[config.mk]
export PLATFORM = ihp-sg13g2
export DESIGN_NAME = sync_fwft_fifo_ctrl
export DESIGN_NICKNAME = d
export VERILOG_FILES = /design/src/rtl/sync_fwft_fifo_ctrl.sv
export SDC_FILE = /design/constraint.sdc
export NUM_CORES = 1
export LEC_CHECK = 0
export ABC_AREA = 1
export BUFFER_PORTS_ARGS = -buffer_cell sg13g2_buf_2
export CORE_MARGIN = 20
export CORE_UTILIZATION = 38
export DETAILED_ROUTE_END_ITERATION = 12
export SLEW_MARGIN = 25
export SYNTH_ARGS = -nofsm -noshare
export SYNTH_HDL_FRONTEND = slang
export SYNTH_SLANG_ARGS = --single-unit
[constraint.sdc]
create_clock -name clk_i -period 2.41 [get_ports clk_i]
set_clock_uncertainty 0.05 [all_clocks]
set_input_delay 0.3615 -clock clk_i [delete_from_list [all_inputs] [get_ports clk_i]]
set_output_delay 0.3615 -clock clk_i [all_outputs]
set_load 0.01 [all_outputs]
[src/rtl/sync_fwft_fifo_ctrl.sv]
// Single-clock FIFO controller with first-word-fall-through output.
// Owns the pointers of an external simple dual-port RAM (1-cycle registered
// read) and turns its read data into a valid/ready stream through a 2-entry
// output buffer.
module sync_fwft_fifo_ctrl #(
  parameter int DATA_WIDTH      = 8,
  parameter int FIFO_DEPTH      = 1024,
  parameter int ALMOST_FULL_TH  = FIFO_DEPTH - 4,
  parameter int ALMOST_EMPTY_TH = 2,
  localparam int AW             = $clog2(FIFO_DEPTH)
) (
  input  logic                  clk_i,
  input  logic                  rst_n_i,
  input  logic                  wr_en_i,
  input  logic [DATA_WIDTH-1:0] wr_data_i,
  output logic                  full_o,
  output logic                  almost_full_o,
  output logic                  overflow_o,
  output logic [DATA_WIDTH-1:0] dout_o,
  output logic                  dout_valid_o,
  input  logic                  dout_ready_i,
  output logic                  almost_empty_o,
  output logic [AW+1:0]         data_count_o,
  output logic                  ram_wr_en_o,
  output logic [AW-1:0]         ram_wr_addr_o,
  output logic [DATA_WIDTH-1:0] ram_wr_data_o,
  output logic [AW-1:0]         ram_rd_addr_o,
  input  logic [DATA_WIDTH-1:0] ram_rd_data_i
);

  localparam logic [AW:0]   DEPTH_CNT = (AW+1)'(FIFO_DEPTH);
  localparam logic [AW:0]   AF_TH     = (AW+1)'(ALMOST_FULL_TH);
  localparam logic [AW+1:0] AE_TH     = (AW+2)'(ALMOST_EMPTY_TH);
  localparam logic [AW:0]   CNT_ONE   = {{AW{1'b0}}, 1'b1};
  localparam logic [AW-1:0] PTR_ONE   = {{(AW-1){1'b0}}, 1'b1};

  logic [AW-1:0]         wr_ptr_q, wr_ptr_d, rd_ptr_q, rd_ptr_d;
  logic [AW:0]           ram_count_q, ram_count_d;
  logic                  in_flight_q, in_flight_d;
  logic [1:0]            buf_cnt_q, buf_cnt_d;
  logic [DATA_WIDTH-1:0] buf0_q, buf0_d, buf1_q, buf1_d;
  logic                  overflow_q, overflow_d;
  logic                  almost_full_q, almost_full_d;
  logic                  almost_empty_q, almost_empty_d;
  logic [AW+1:0]         data_count_q, data_count_d;

  logic full_s, push_acc_s, rd_issue_s, pop_s, capture_s;

  // Handshake decode: push acceptance, read issue, pop and capture.
  always_comb begin
    full_s     = (ram_count_q == DEPTH_CNT);
    push_acc_s = wr_en_i & ~full_s & rst_n_i;
    rd_issue_s = (ram_count_q != {(AW+1){1'b0}}) &&
                 ((buf_cnt_q + {1'b0, in_flight_q}) < 2'd2);
    pop_s      = (buf_cnt_q != 2'd0) & dout_ready_i;
    capture_s  = in_flight_q;
  end

  // Pointer, RAM occupancy and in-flight next state.
  always_comb begin
    wr_ptr_d    = push_acc_s ? (wr_ptr_q + PTR_ONE) : wr_ptr_q;
    rd_ptr_d    = rd_issue_s ? (rd_ptr_q + PTR_ONE) : rd_ptr_q;
    in_flight_d = rd_issue_s;
    ram_count_d = ram_count_q;
    case ({push_acc_s, rd_issue_s})
      2'b10:   ram_count_d = ram_count_q + CNT_ONE;
      2'b01:   ram_count_d = ram_count_q - CNT_ONE;
      default: ram_count_d = ram_count_q;
    endcase
  end

  // Output buffer: shift on pop, append captured RAM data at the tail.
  always_comb begin
    buf0_d    = buf0_q;
    buf1_d    = buf1_q;
    buf_cnt_d = buf_cnt_q;
    case ({pop_s, capture_s})
      2'b01: begin
        if (buf_cnt_q == 2'd0) begin
          buf0_d = ram_rd_data_i;
        end else begin
          buf1_d = ram_rd_data_i;
        end
        buf_cnt_d = buf_cnt_q + 2'd1;
      end
      2'b10: begin
        buf0_d    = buf1_q;
        buf_cnt_d = buf_cnt_q - 2'd1;
      end
      2'b11: begin
        // Count stays; the captured word lands behind whatever remains.
        if (buf_cnt_q == 2'd1) begin
          buf0_d = ram_rd_data_i;
        end else begin
          buf0_d = buf1_q;
          buf1_d = ram_rd_data_i;
        end
      end
      default: begin
        buf_cnt_d = buf_cnt_q;
      end
    endcase
  end

  // Status flags follow the next-state counts so they update with them.
  always_comb begin
    overflow_d     = wr_en_i & full_s;
    data_count_d   = {1'b0, ram_count_d} + {{AW{1'b0}}, buf_cnt_d} +
                     {{(AW+1){1'b0}}, in_flight_d};
    almost_full_d  = (ram_count_d >= AF_TH);
    almost_empty_d = (data_count_d <= AE_TH);
  end

  // State register with synchronous active-low reset.
  always_ff @(posedge clk_i) begin
    if (!rst_n_i) begin
      wr_ptr_q       <= {AW{1'b0}};
      rd_ptr_q       <= {AW{1'b0}};
      ram_count_q    <= {(AW+1){1'b0}};
      in_flight_q    <= 1'b0;
      buf_cnt_q      <= 2'd0;
      buf0_q         <= {DATA_WIDTH{1'b0}};
      buf1_q         <= {DATA_WIDTH{1'b0}};
      overflow_q     <= 1'b0;
      almost_full_q  <= (AF_TH == {(AW+1){1'b0}});
      almost_empty_q <= 1'b1;
      data_count_q   <= {(AW+2){1'b0}};
    end else begin
      wr_ptr_q       <= wr_ptr_d;
      rd_ptr_q       <= rd_ptr_d;
      ram_count_q    <= ram_count_d;
      in_flight_q    <= in_flight_d;
      buf_cnt_q      <= buf_cnt_d;
      buf0_q         <= buf0_d;
      buf1_q         <= buf1_d;
      overflow_q     <= overflow_d;
      almost_full_q  <= almost_full_d;
      almost_empty_q <= almost_empty_d;
      data_count_q   <= data_count_d;
    end
  end

  assign full_o         = full_s;
  assign almost_full_o  = almost_full_q;
  assign overflow_o     = overflow_q;
  assign dout_o         = buf0_q;
  assign dout_valid_o   = (buf_cnt_q != 2'd0);
  assign almost_empty_o = almost_empty_q;
  assign data_count_o   = data_count_q;
  assign ram_wr_en_o    = push_acc_s;
  assign ram_wr_addr_o  = wr_ptr_q;
  assign ram_wr_data_o  = wr_data_i;
  assign ram_rd_addr_o  = rd_ptr_q;

endmodule
# Word-level counts from Yosys, hierarchy flattened
# Index checks and enable logic that the tools add are counted.
# W data, S select, Z words.
[classes] addsub=9 magnitude_cmp=3 eq_ne=10 n_mux=8 bitwise_logic=5 reduce_logical=8
[ops] operator="$mux W8" count=4
[ops] operator="$pmux W8 S3" count=1
[ops] operator="$pmux W11 S2" count=1
[ops] operator="$add A10 B1 Y10 const B" count=2
[ops] operator="$pmux W8 S2" count=1
[ops] operator="$add A11 B2 Y12" count=1
[ops] operator="$add A12 B1 Y12" count=1
[ops] operator="$le A12 B2 Y1 const B" count=1
[ops] operator="$add A11 B1 Y11 const B" count=1
[ops] operator="$eq A11 B11 Y1 const B" count=1
[ops] operator="$ge A11 B10 Y1 const B" count=1
[ops] operator="$reduce_bool A11 Y1" count=1
[ops] operator="$sub A11 B1 Y11 const B" count=1
[ops] operator="$eq A2 B1 Y1 const B" count=3
[ops] operator="$eq A2 B2 Y1 const B" count=3
[ops] operator="$ne A2 B2 Y1 const B" count=3
[ops] operator="$and A1 B1 Y1" count=4
[ops] operator="$pmux W2 S2" count=1
[ops] operator="$reduce_bool A2 Y1" count=2
[ops] operator="$reduce_and A3 Y1" count=1
[ops] operator="$reduce_bool A3 Y1" count=1
[ops] operator="$add A2 B1 Y2" count=1
[ops] operator="$add A2 B1 Y2 const B" count=1
[ops] operator="$logic_not A2 Y1" count=1
[ops] operator="other kinds (5)" count=5
[word_totals] register_bits=65 output_inout_bits=54 elab_cells=54

# Longest topological paths before layout
# Gate-level depths: netlist of run 1.
[depth] word_depth=9 depth_mapped=26

# Least setup slack after synthesis of run 1
# Ideal clock, no wire load.
[synth_path] kind="flip-flop to flip-flop" from="reg ram_count_q[0]" to="reg data_count_q[10], in the netlist data_count_o[10]" arrival_time_ps=1820 required_ps=2242 path_slack_ps=422 stages_incl_launch_ff=21 n_path_buf=1 path_cell_list="dfrbpq_1 > nor2_1 > nand2_2 > nor2_2 > nand2_2 > nand2_2 > nand2_2 > buf_8 > xnor2_1 > nor2b_1 > nand2_2 > nand2_2 > xnor2_1 > o21ai_1 > nand2_2 > nor2_2 > nand2_2 > nor3_2 > nand3_1 > nand2_1 > nor2b_2"
[synth_via] elab_chain_len=8
[synth_lines] element="start, declared" line_no="38" text="logic [AW:0] ram_count_q, ram_count_d;"
[synth_lines] element="start signal, assigned" line_no="119" text="ram_count_q <= {(AW+1){1'b0}};"
[synth_lines] element="start signal, assigned" line_no="131" text="ram_count_q <= ram_count_d;"
[synth_lines] element="$eq A11 B11 Y1" line_no="51" text="full_s = (ram_count_q == DEPTH_CNT);"
[synth_lines] element="$not A1 Y1" line_no="52" text="push_acc_s = wr_en_i & ~full_s & rst_n_i;"
[synth_lines] element="$and A1 B1 Y1 (2 in a row)" line_no="52"
[synth_lines] element="$eq A2 B1 Y1 / $eq A2 B2 Y1 (equally long branches)" line_no="65" text="case ({push_acc_s, rd_issue_s})"
[synth_lines] element="$pmux W11 S2" line_no="65"
[synth_lines] element="$add A11 B2 Y12" line_no="108" text="data_count_d = {1'b0, ram_count_d} + {{AW{1'b0}}, buf_cnt_d} +"
[synth_lines] element="$add A12 B1 Y12 *" line_no="108"
[synth_lines] element="end signal, assigned" line_no="127" text="data_count_q <= {(AW+2){1'b0}};"
[synth_lines] element="end signal, assigned" line_no="139" text="data_count_q <= data_count_d;"
[synth_lines] element="end, declared" line_no="45" text="logic [AW+1:0] data_count_q, data_count_d;"
# Every way passes the cells marked *; elsewhere a longest branch is shown, timed or not.
# A chain may end at the register's enable or synchronous reset.

# Worst setup path in the final report of run 1
[layout_path] from="reg in_flight_q, in the netlist capture_s" to="reg almost_full_q, in the netlist almost_full_o"
[layout_via] elab_chain_len=6
[layout_lines] element="start, declared" line_no="39" text="logic in_flight_q, in_flight_d;"
[layout_lines] element="start signal, assigned" line_no="132" text="in_flight_q <= in_flight_d;"
[layout_lines] element="$add A2 B1 Y2 *" line_no="54" text="((buf_cnt_q + {1'b0, in_flight_q}) < 2'd2);"
[layout_lines] element="$lt A2 B2 Y1 *" line_no="54"
[layout_lines] element="$logic_and A1 B1 Y1 *" line_no="53" text="rd_issue_s = (ram_count_q != {(AW+1){1'b0}}) &&"
[layout_lines] element="$eq A2 B1 Y1 / $eq A2 B2 Y1 (equally long branches)" line_no="65"
[layout_lines] element="$pmux W11 S2 *" line_no="65"
[layout_lines] element="$ge A11 B10 Y1 *" line_no="110" text="almost_full_d = (ram_count_d >= AF_TH);"
[layout_lines] element="end signal, assigned" line_no="125" text="almost_full_q <= (AF_TH == {(AW+1){1'b0}});"
[layout_lines] element="end signal, assigned" line_no="137" text="almost_full_q <= almost_full_d;"
[layout_lines] element="end, declared" line_no="43" text="logic almost_full_q, almost_full_d;"
# Marks and branches as above.

==> results of run 1 <==
## layout make-up
| class | count | share of cell area, % |
|---|---|---|
| timing repair buffer | 93 | 9.851 |
| multi-input combinational | 298 | 33.94 |
| clock inverter | 15 | 1.029 |
| tie | 65 | 5.943 |
| clock buffer | 17 | 4.937 |
| inverter | 59 | 4.137 |
| sequential | 65 | 40.16 |
## layer usage
metal   track usage (%)  vias up  share of wire, %
Metal3            8.845       65                43
Metal5                0        -                 0
Metal4          0.03210        0               2.7
Metal1                -     1703                 -
Metal2            14.33     1376                54
## per-stage QoR
step	power, mW	TNS (ps)
after floorplan	3.562	0
after global placement	4.028	0
after detailed placement	4.073	0
after CTS	4.937	0
after global routing	5.441	-31.78
final	5.057	0
## layout by cell type (no fill, tap or decap), types with 4 or more instances in the layout
cell type and count:
nor2_1 60, nor2_2 9, buf_2 59, buf_8 16, buf_1 34, a21oi_1 31
a21oi_2 4, nor2b_1 4, nand3_1 18, tiehi 65, o21ai_1 24, inv_1 72
dfrbpq_1 63, nand2_1 64, nand2_2 15, nor3_1 21, xnor2_1 16, and2_1 4
nand2b_1 12
## flip-flops by register name (all words and copies together) (netlist names), 2 cells and up
name,count
ram_rd_addr_o,10
buf1_q,8
data_count_o,12
buf_cnt_q,2
dout_o,8
ram_wr_addr_o,10
ram_count_q,11
## power by group through the flow
stage	combinational, mW	sequential (mW)	clock [mW]
6_report	2.26	1.95	0.844
5_1_grt	2.54	1.97	0.925
4_1_cts	2.12	1.95	0.868
3_5_place_dp	2.10	1.97	0
3_3_place_gp	2.06	1.96	0
2_1_floorplan	1.59	1.97	0
## synth_stat cells (3+ instances only)
cell	n	area share (%)
nand2_1	67	7.7
dfrbpq_1	65	50
nor2_1	63	7.2
inv_1	57	4.9
a21oi_1	33	4.7
o21ai_1	24	3.4
nor3_1	21	3.0
buf_1	18	2.1
nand3_1	18	2.6
xnor2_1	16	3.7
nand2_2	12	2.1
nand2b_1	12	1.7
nor2_2	6	1.0
and2_1	4	0.57
nor2b_1	4	0.57
nand3b_1	3	0.60
nand4_1	3	0.51
xor2_1	3	0.69
## cells by family (layout without fill, tap and decap cells)
group	count (synthesis)	count (layout)	share of synthesized area, %
and+or+nand+nor	219	219	28.78
buffers and inverters	80	184	7.908
DFF	65	65	50.10
AOI/OAI and AO/OA	60	60	8.763
xor gates and xnor gates	19	19	4.339
other	1	65	0.1142
## final timing paths
check,startpoint,endpoint,slack (ps)
max,capture_s,almost_full_o,200
min,wr_en_i,overflow_o,140
max reg2reg,capture_s,almost_full_o,200
min reg2reg,ram_wr_addr_o[9],ram_wr_addr_o[9],230
## worst max-delay path: cells and delay by family, from the launching register on
family	cells	cell delay, ps
xor gates and xnor gates	3	360
DFF	1	210
AOI/OAI and AO/OA	1	170
buffers and inverters	3	420
and+or+nand+nor	8	900
## timing repair
action / CTS / global route
setup buffers: 0 / 13
endpoints found under the setup margin: 0 / 7
resized for setup: 0 / 12
==> flow_metrics.py, run 1 <==
metrics = {
    "outcome": {
        "status": "complete, but fails checks",
        "violations": "fanout limit",
    },
    "die": {
        "tapCellCount": 0,
        "chipHeight_um": 169.3,
        "io_pins": 74,
        "core_area_um2": 16110,
        "die_w_um": 169.3,
        "dieArea_um2": 28670,
        "rows": 33,
        "start_util_pct": 39.46,
    },
    "final_layout": {
        "fin_cells": 612,
        "syn_to_final_growth_pct": 24.89,
        "utilization_pct": 49.28,
        "layout-drive-gt1-share_pct": 18.30,
        "seq_area_um2": 3188,
        "fillCellCount": 976,
        "multi_input_area_um2": 2694,
        "diodes": 0,
        "finalInstanceArea_um2": 7938,
        "final_nets": 619,
    },
    "routing": {
        "wl_per_cell_um": 18.52,
        "drtAntennaViolNets": 0,
        "dr_wl_metal4_um": 304,
        "drtIter0Drc": 138,
        "dr.pass1.iters": 4,
        "num_vias": 3144,
        "wl_metal2_mm": 6.152,
        "drt-total-wl_mm": 11.33,
        "drc": 0,
        "wl_metal3_mm": 4.877,
        "vias_per_cell": 5.137,
    },
    "power": {
        "p_comb_share_pct": 44.7,
        "seq_power_share_pct": 38.6,
        "clock_power_share_pct": 16.7,
        "power.internal_mw": 3.271,
        "power_switching_mw": 1.786,
        "peakVddDrop_mv": 17.63,
        "p_leak_nw": 543.7,
        "switching_share_pct": 35.31,
        "power_density_nw_per_um2": 637.1,
    },
    "job": {
        "drv_cap": 0,
    },
    "timing": {
        "finalCriticalPeriod_ps": 2215,
        "report.final.slew_viol_count": 0,
        "setup_ws_ps": 195.2,
        "period_share_pct": 91.90,
        "fmax_mhz": 451.5,
        "slew_headroom_pct": 91.77,
        "worst_hold_slack_ps": 141.0,
        "drv_fanout": 1,
        "setup_viol_count_final": 0,
        "tightest_slew_ps": 206.3,
        "final_hold_viol_count": 0,
    },
    "cts": {
        "cts.clk_slew.worst_paths_ps": 40,
        "htreeDepth": 4,
        "numCtsBuffers": 17,
        "tritoncts": "built",
        "ctsHoldBuffers": 0,
        "cts_max_path_buffers": 2,
        "cts_sinks": 65,
        "clk_latency_ps": 330,
        "root_buffer": "buf_4",
    },
    "critical_path": {
        "path_cells": "nand2_2, xnor2_1, nor2b_2, nand2_2, buf_2, xnor2_1, buf_1, xnor2_1, o21ai_1, buf_2, and2_1, nand2b_1, nor3_1, nand4_1, nand2b_1",
        "critPathCaptureType": "flop",
        "startpoint_type": "flop",
        "cp_slowest_stage_delay_ps": 210,
        "crit_type": "reg2reg",
        "cpMaxStageDelayCell": "dfrbpq_1",
        "arrival_ps": 2370,
        "crit_path_frequent_cell": "xnor2_1",
        "cp_max_fo": 8,
        "reg2reg_depth": 15,
        "cp.required_ps": 2570,
    },
    "synth": {
        "synthCells": 444,
        "netlist_area_um2": 6356,
        "seq_area_frac_synth_pct": 50.10,
        "ys_ff_latch": 65,
        "ys_warn_count": 1,
        "ys_types": 28,
        "ys.flop_type": "dfrbpq_1",
        "syn_avg_cell_area_um2": 14.31,
    },
    "hold_path": {
        "whs_path_depth": 3,
        "hold_path_class": "in2reg",
    },
    "placed_design": {
        "dpl_cell_area_um2": 7327,
        "preCtsSetupSlack_ps": 76.20,
        "placed_cells": 567,
        "gp_congestion": 0.5059,
        "dp_hpwl_mm": 9.013,
        "port_buffers": 57,
    },
    "grt": {
        "grt_pass1_wl_mm": 18.37,
        "grt_use_total_pct": 5.638,
        "grt_overflow": 0,
        "grt_pass1_vias": 3156,
        "grt_max_degree": 17,
        "antenna_found_initial": 0,
    },
}
Note: power is estimated with default switching activity, not from simulation.
==> inputs of run 2 (changes only) <==
ABC_AREA = unset   (was 1)
==> flow_metrics.py, run 2 <==
metrics = {
    "synth": {
        "ys_types": 39,
        "ys_warn_count": 1,
        "yosys-top-cells-count": "dfrbpq_1 (65), nor2_1 (51), and2_1 (24)",
        "synthCells": 379,
        "seq_area_frac_synth_pct": 48.45,
        "ys.flop_type": "dfrbpq_1",
        "syn_avg_cell_area_um2": 17.34,
        "ys_ff_latch": 65,
        "synth_top_area_cell": "dfrbpq_1",
        "yosysMostFrequentCell": "dfrbpq_1",
        "synth_top_cell_area_share_pct": 48.45,
        "netlist_area_um2": 6572,
        "yosys-top-cells-area": "dfrbpq_1 (48%), nor2_1 (5.6%), mux2_1 (5.5%)",
    },
    "timing": {
        "finalCriticalPeriod_ps": 2253,
        "tightest_slew_ps": 323.2,
        "period_share_pct": 93.50,
        "report.final.slew_viol_count": 0,
        "drv_fanout": 1,
        "setup_viol_count_final": 0,
        "slew_headroom_pct": 87.11,
        "final_hold_viol_count": 0,
        "fmax_mhz": 443.8,
    },
    "grt": {
        "grt_max_degree": 17,
        "grt_pass1_wl_mm": 18.43,
        "grt_overflow": 0,
        "antenna_found_initial": 0,
        "grt_pass1_vias": 3032,
        "grt_use_total_pct": 5.554,
    },
    "die": {
        "io_pins": 74,
        "chipHeight_um": 171.5,
        "core_area_um2": 16840,
        "dieArea_um2": 29410,
        "die_w_um": 171.5,
        "start_util_pct": 39.02,
        "tapCellCount": 0,
        "rows": 34,
    },
    "critical_path": {
        "crit-reg2reg-launch": "ram_count_q[7]",
        "critPathCaptureType": "flop",
        "arrival_ps": 2400,
        "crit_end": "almost_empty_o",
        "reg2reg_slack_ps": 160,
        "crit_type": "reg2reg",
        "cp_max_fo": 8,
        "cp-startpoint": "ram_count_q[7]",
        "cp.required_ps": 2560,
        "r2r_end": "almost_empty_o",
        "startpoint_type": "flop",
        "reg2reg_depth": 11,
    },
    "job": {
        "drv_cap": 0,
    },
    "power": {
        "seq_power_share_pct": 44.1,
        "p_leak_nw": 588.5,
        "switching_share_pct": 30.13,
        "power_density_nw_per_um2": 540.1,
        "total_power_mw": 4.286,
        "peakVddDrop_mv": 6.159,
        "p_comb_share_pct": 36.2,
        "power_switching_mw": 1.291,
        "power.internal_mw": 2.994,
        "clock_power_share_pct": 19.7,
    },
    "cts": {
        "numCtsBuffers": 17,
        "cts_sinks": 65,
        "cts.clk_slew.worst_paths_ps": 30,
        "htreeDepth": 4,
        "cts_max_path_buffers": 2,
        "tritoncts": "built",
        "root_buffer": "buf_4",
        "clk_latency_ps": 330,
    },
    "routing": {
        "drtIter0Drc": 161,
        "drc": 0,
        "num_vias": 2945,
        "vias_per_cell": 5.484,
        "wl_per_cell_um": 22.05,
        "drt-total-wl_mm": 11.84,
        "dr.pass1.iters": 4,
        "drtAntennaViolNets": 0,
    },
    "placed_design": {
        "dpl_cell_area_um2": 7444,
        "port_buffers": 57,
        "dp_hpwl_mm": 9.171,
        "gp_congestion": 0.4902,
    },
    "hold_path": {
        "hold_path_class": "in2reg",
        "hp-start": "wr_en_i",
    },
    "final_layout": {
        "finalInstanceArea_um2": 7936,
        "final_cell_mix": "dfrbpq_1 (65), tiehi (65), buf_2 (59)",
        "largest_register_ffs": 12,
        "layout-drive-gt1-share_pct": 16.20,
        "utilization_pct": 47.12,
        "syn_to_final_growth_pct": 20.76,
        "diodes": 0,
        "fillCellCount": 1021,
        "final_nets": 544,
    },
    "outcome": {
        "violations": "fanout limit",
        "status": "complete, but fails checks",
    },
}
[run 2: cell types whose count changed after synthesis, sizes merged, moves of 18 or more]
cell,previous run,this run
mux2,0,21
nor2,69,51
nand2,79,20
a21oi,35,14
inv,59,10
and2,4,24
[run 2: power groups by stage]
stage / sequential [mW] / combinational, mW / clock [mW]
3_5_place_dp: 1.90 / 1.53 / 0
5_1_grt: 1.91 / 1.71 / 0.918
4_1_cts: 1.89 / 1.53 / 0.870
3_3_place_gp: 1.90 / 1.51 / 0
6_report: 1.89 / 1.55 / 0.846
2_1_floorplan: 1.91 / 1.17 / 0
[run 2: worst min-delay path by stage]
stage                             to  cells past startpoint
after global placement     dout_o[7]                      2
after floorplan            dout_o[0]                      2
after CTS                 overflow_o                      3
after detailed placement   dout_o[3]                      2
after global routing       buf1_q[7]                      3
final                     overflow_o                      3
[run 2: critical path, cell delays in order (launching register included)]
cell      delay [ps]
dfrbpq_1         210
nor4_1           240
nand3_1          150
a221oi_1         300
buf_2            190
nand3_1          100
a221oi_1         180
xnor2_1          150
buf_1            160
nand4_1          120
or4_1            210
o21ai_1           80
[run 2: layer usage]
layer / routed length, um / global-route usage (%)
Metal5: 19 / 0
Metal4: 252 / 0.03136
Metal3: 5337 / 9.146
Metal2: 6232 / 13.53
[run 2: timing repair]
action / CTS / global route
setup buffers: 0 / 1
gates resized for setup: 0 / 1
endpoints found under the setup margin: 0 / 4
hold buffers: 0 / 0
[run 2: area by class of cell]
cell class	instances	area (um^2)	area share (%)
clock buffer	17	391.9	4.938
sequential	65	3184	40.12
tie	65	471.7	5.944
multi-input combinational	279	3021	38.07
timing repair buffer	86	731.2	9.214
clock inverter	15	81.65	1.029
inverter	10	54.43	0.6859
[run 2: kinds of logic (layout without fill, tap and decap cells)]
kind of cell	after synthesis	count (layout)	share of synthesized area, %
AOI/OAI and AO/OA	36	36	6.073
muxes	21	21	5.826
xor gates and xnor gates	36	36	7.951
and+or+nand+nor	186	186	25.95
DFF	65	65	48.45
buffers and inverters	34	128	5.632
other	1	65	0.1104
[run 2: stage by stage]
| step | hold WS, ps | setup TNS [ps] | setup WS (ps) | cells |
|---|---|---|---|---|
| finish | 233.5 | 0 | 156.6 | 537 |
| global route | 227.2 | -15.57 | -15.57 | 537 |
| CTS | 222.5 | 0 | 130.1 | 536 |
| detailed placement | 257.4 | 0 | 123.3 | 504 |
| global placement | 250.6 | 0 | 232.0 | 504 |
| floorplan | 265.0 | 0 | 115.9 | 443 |
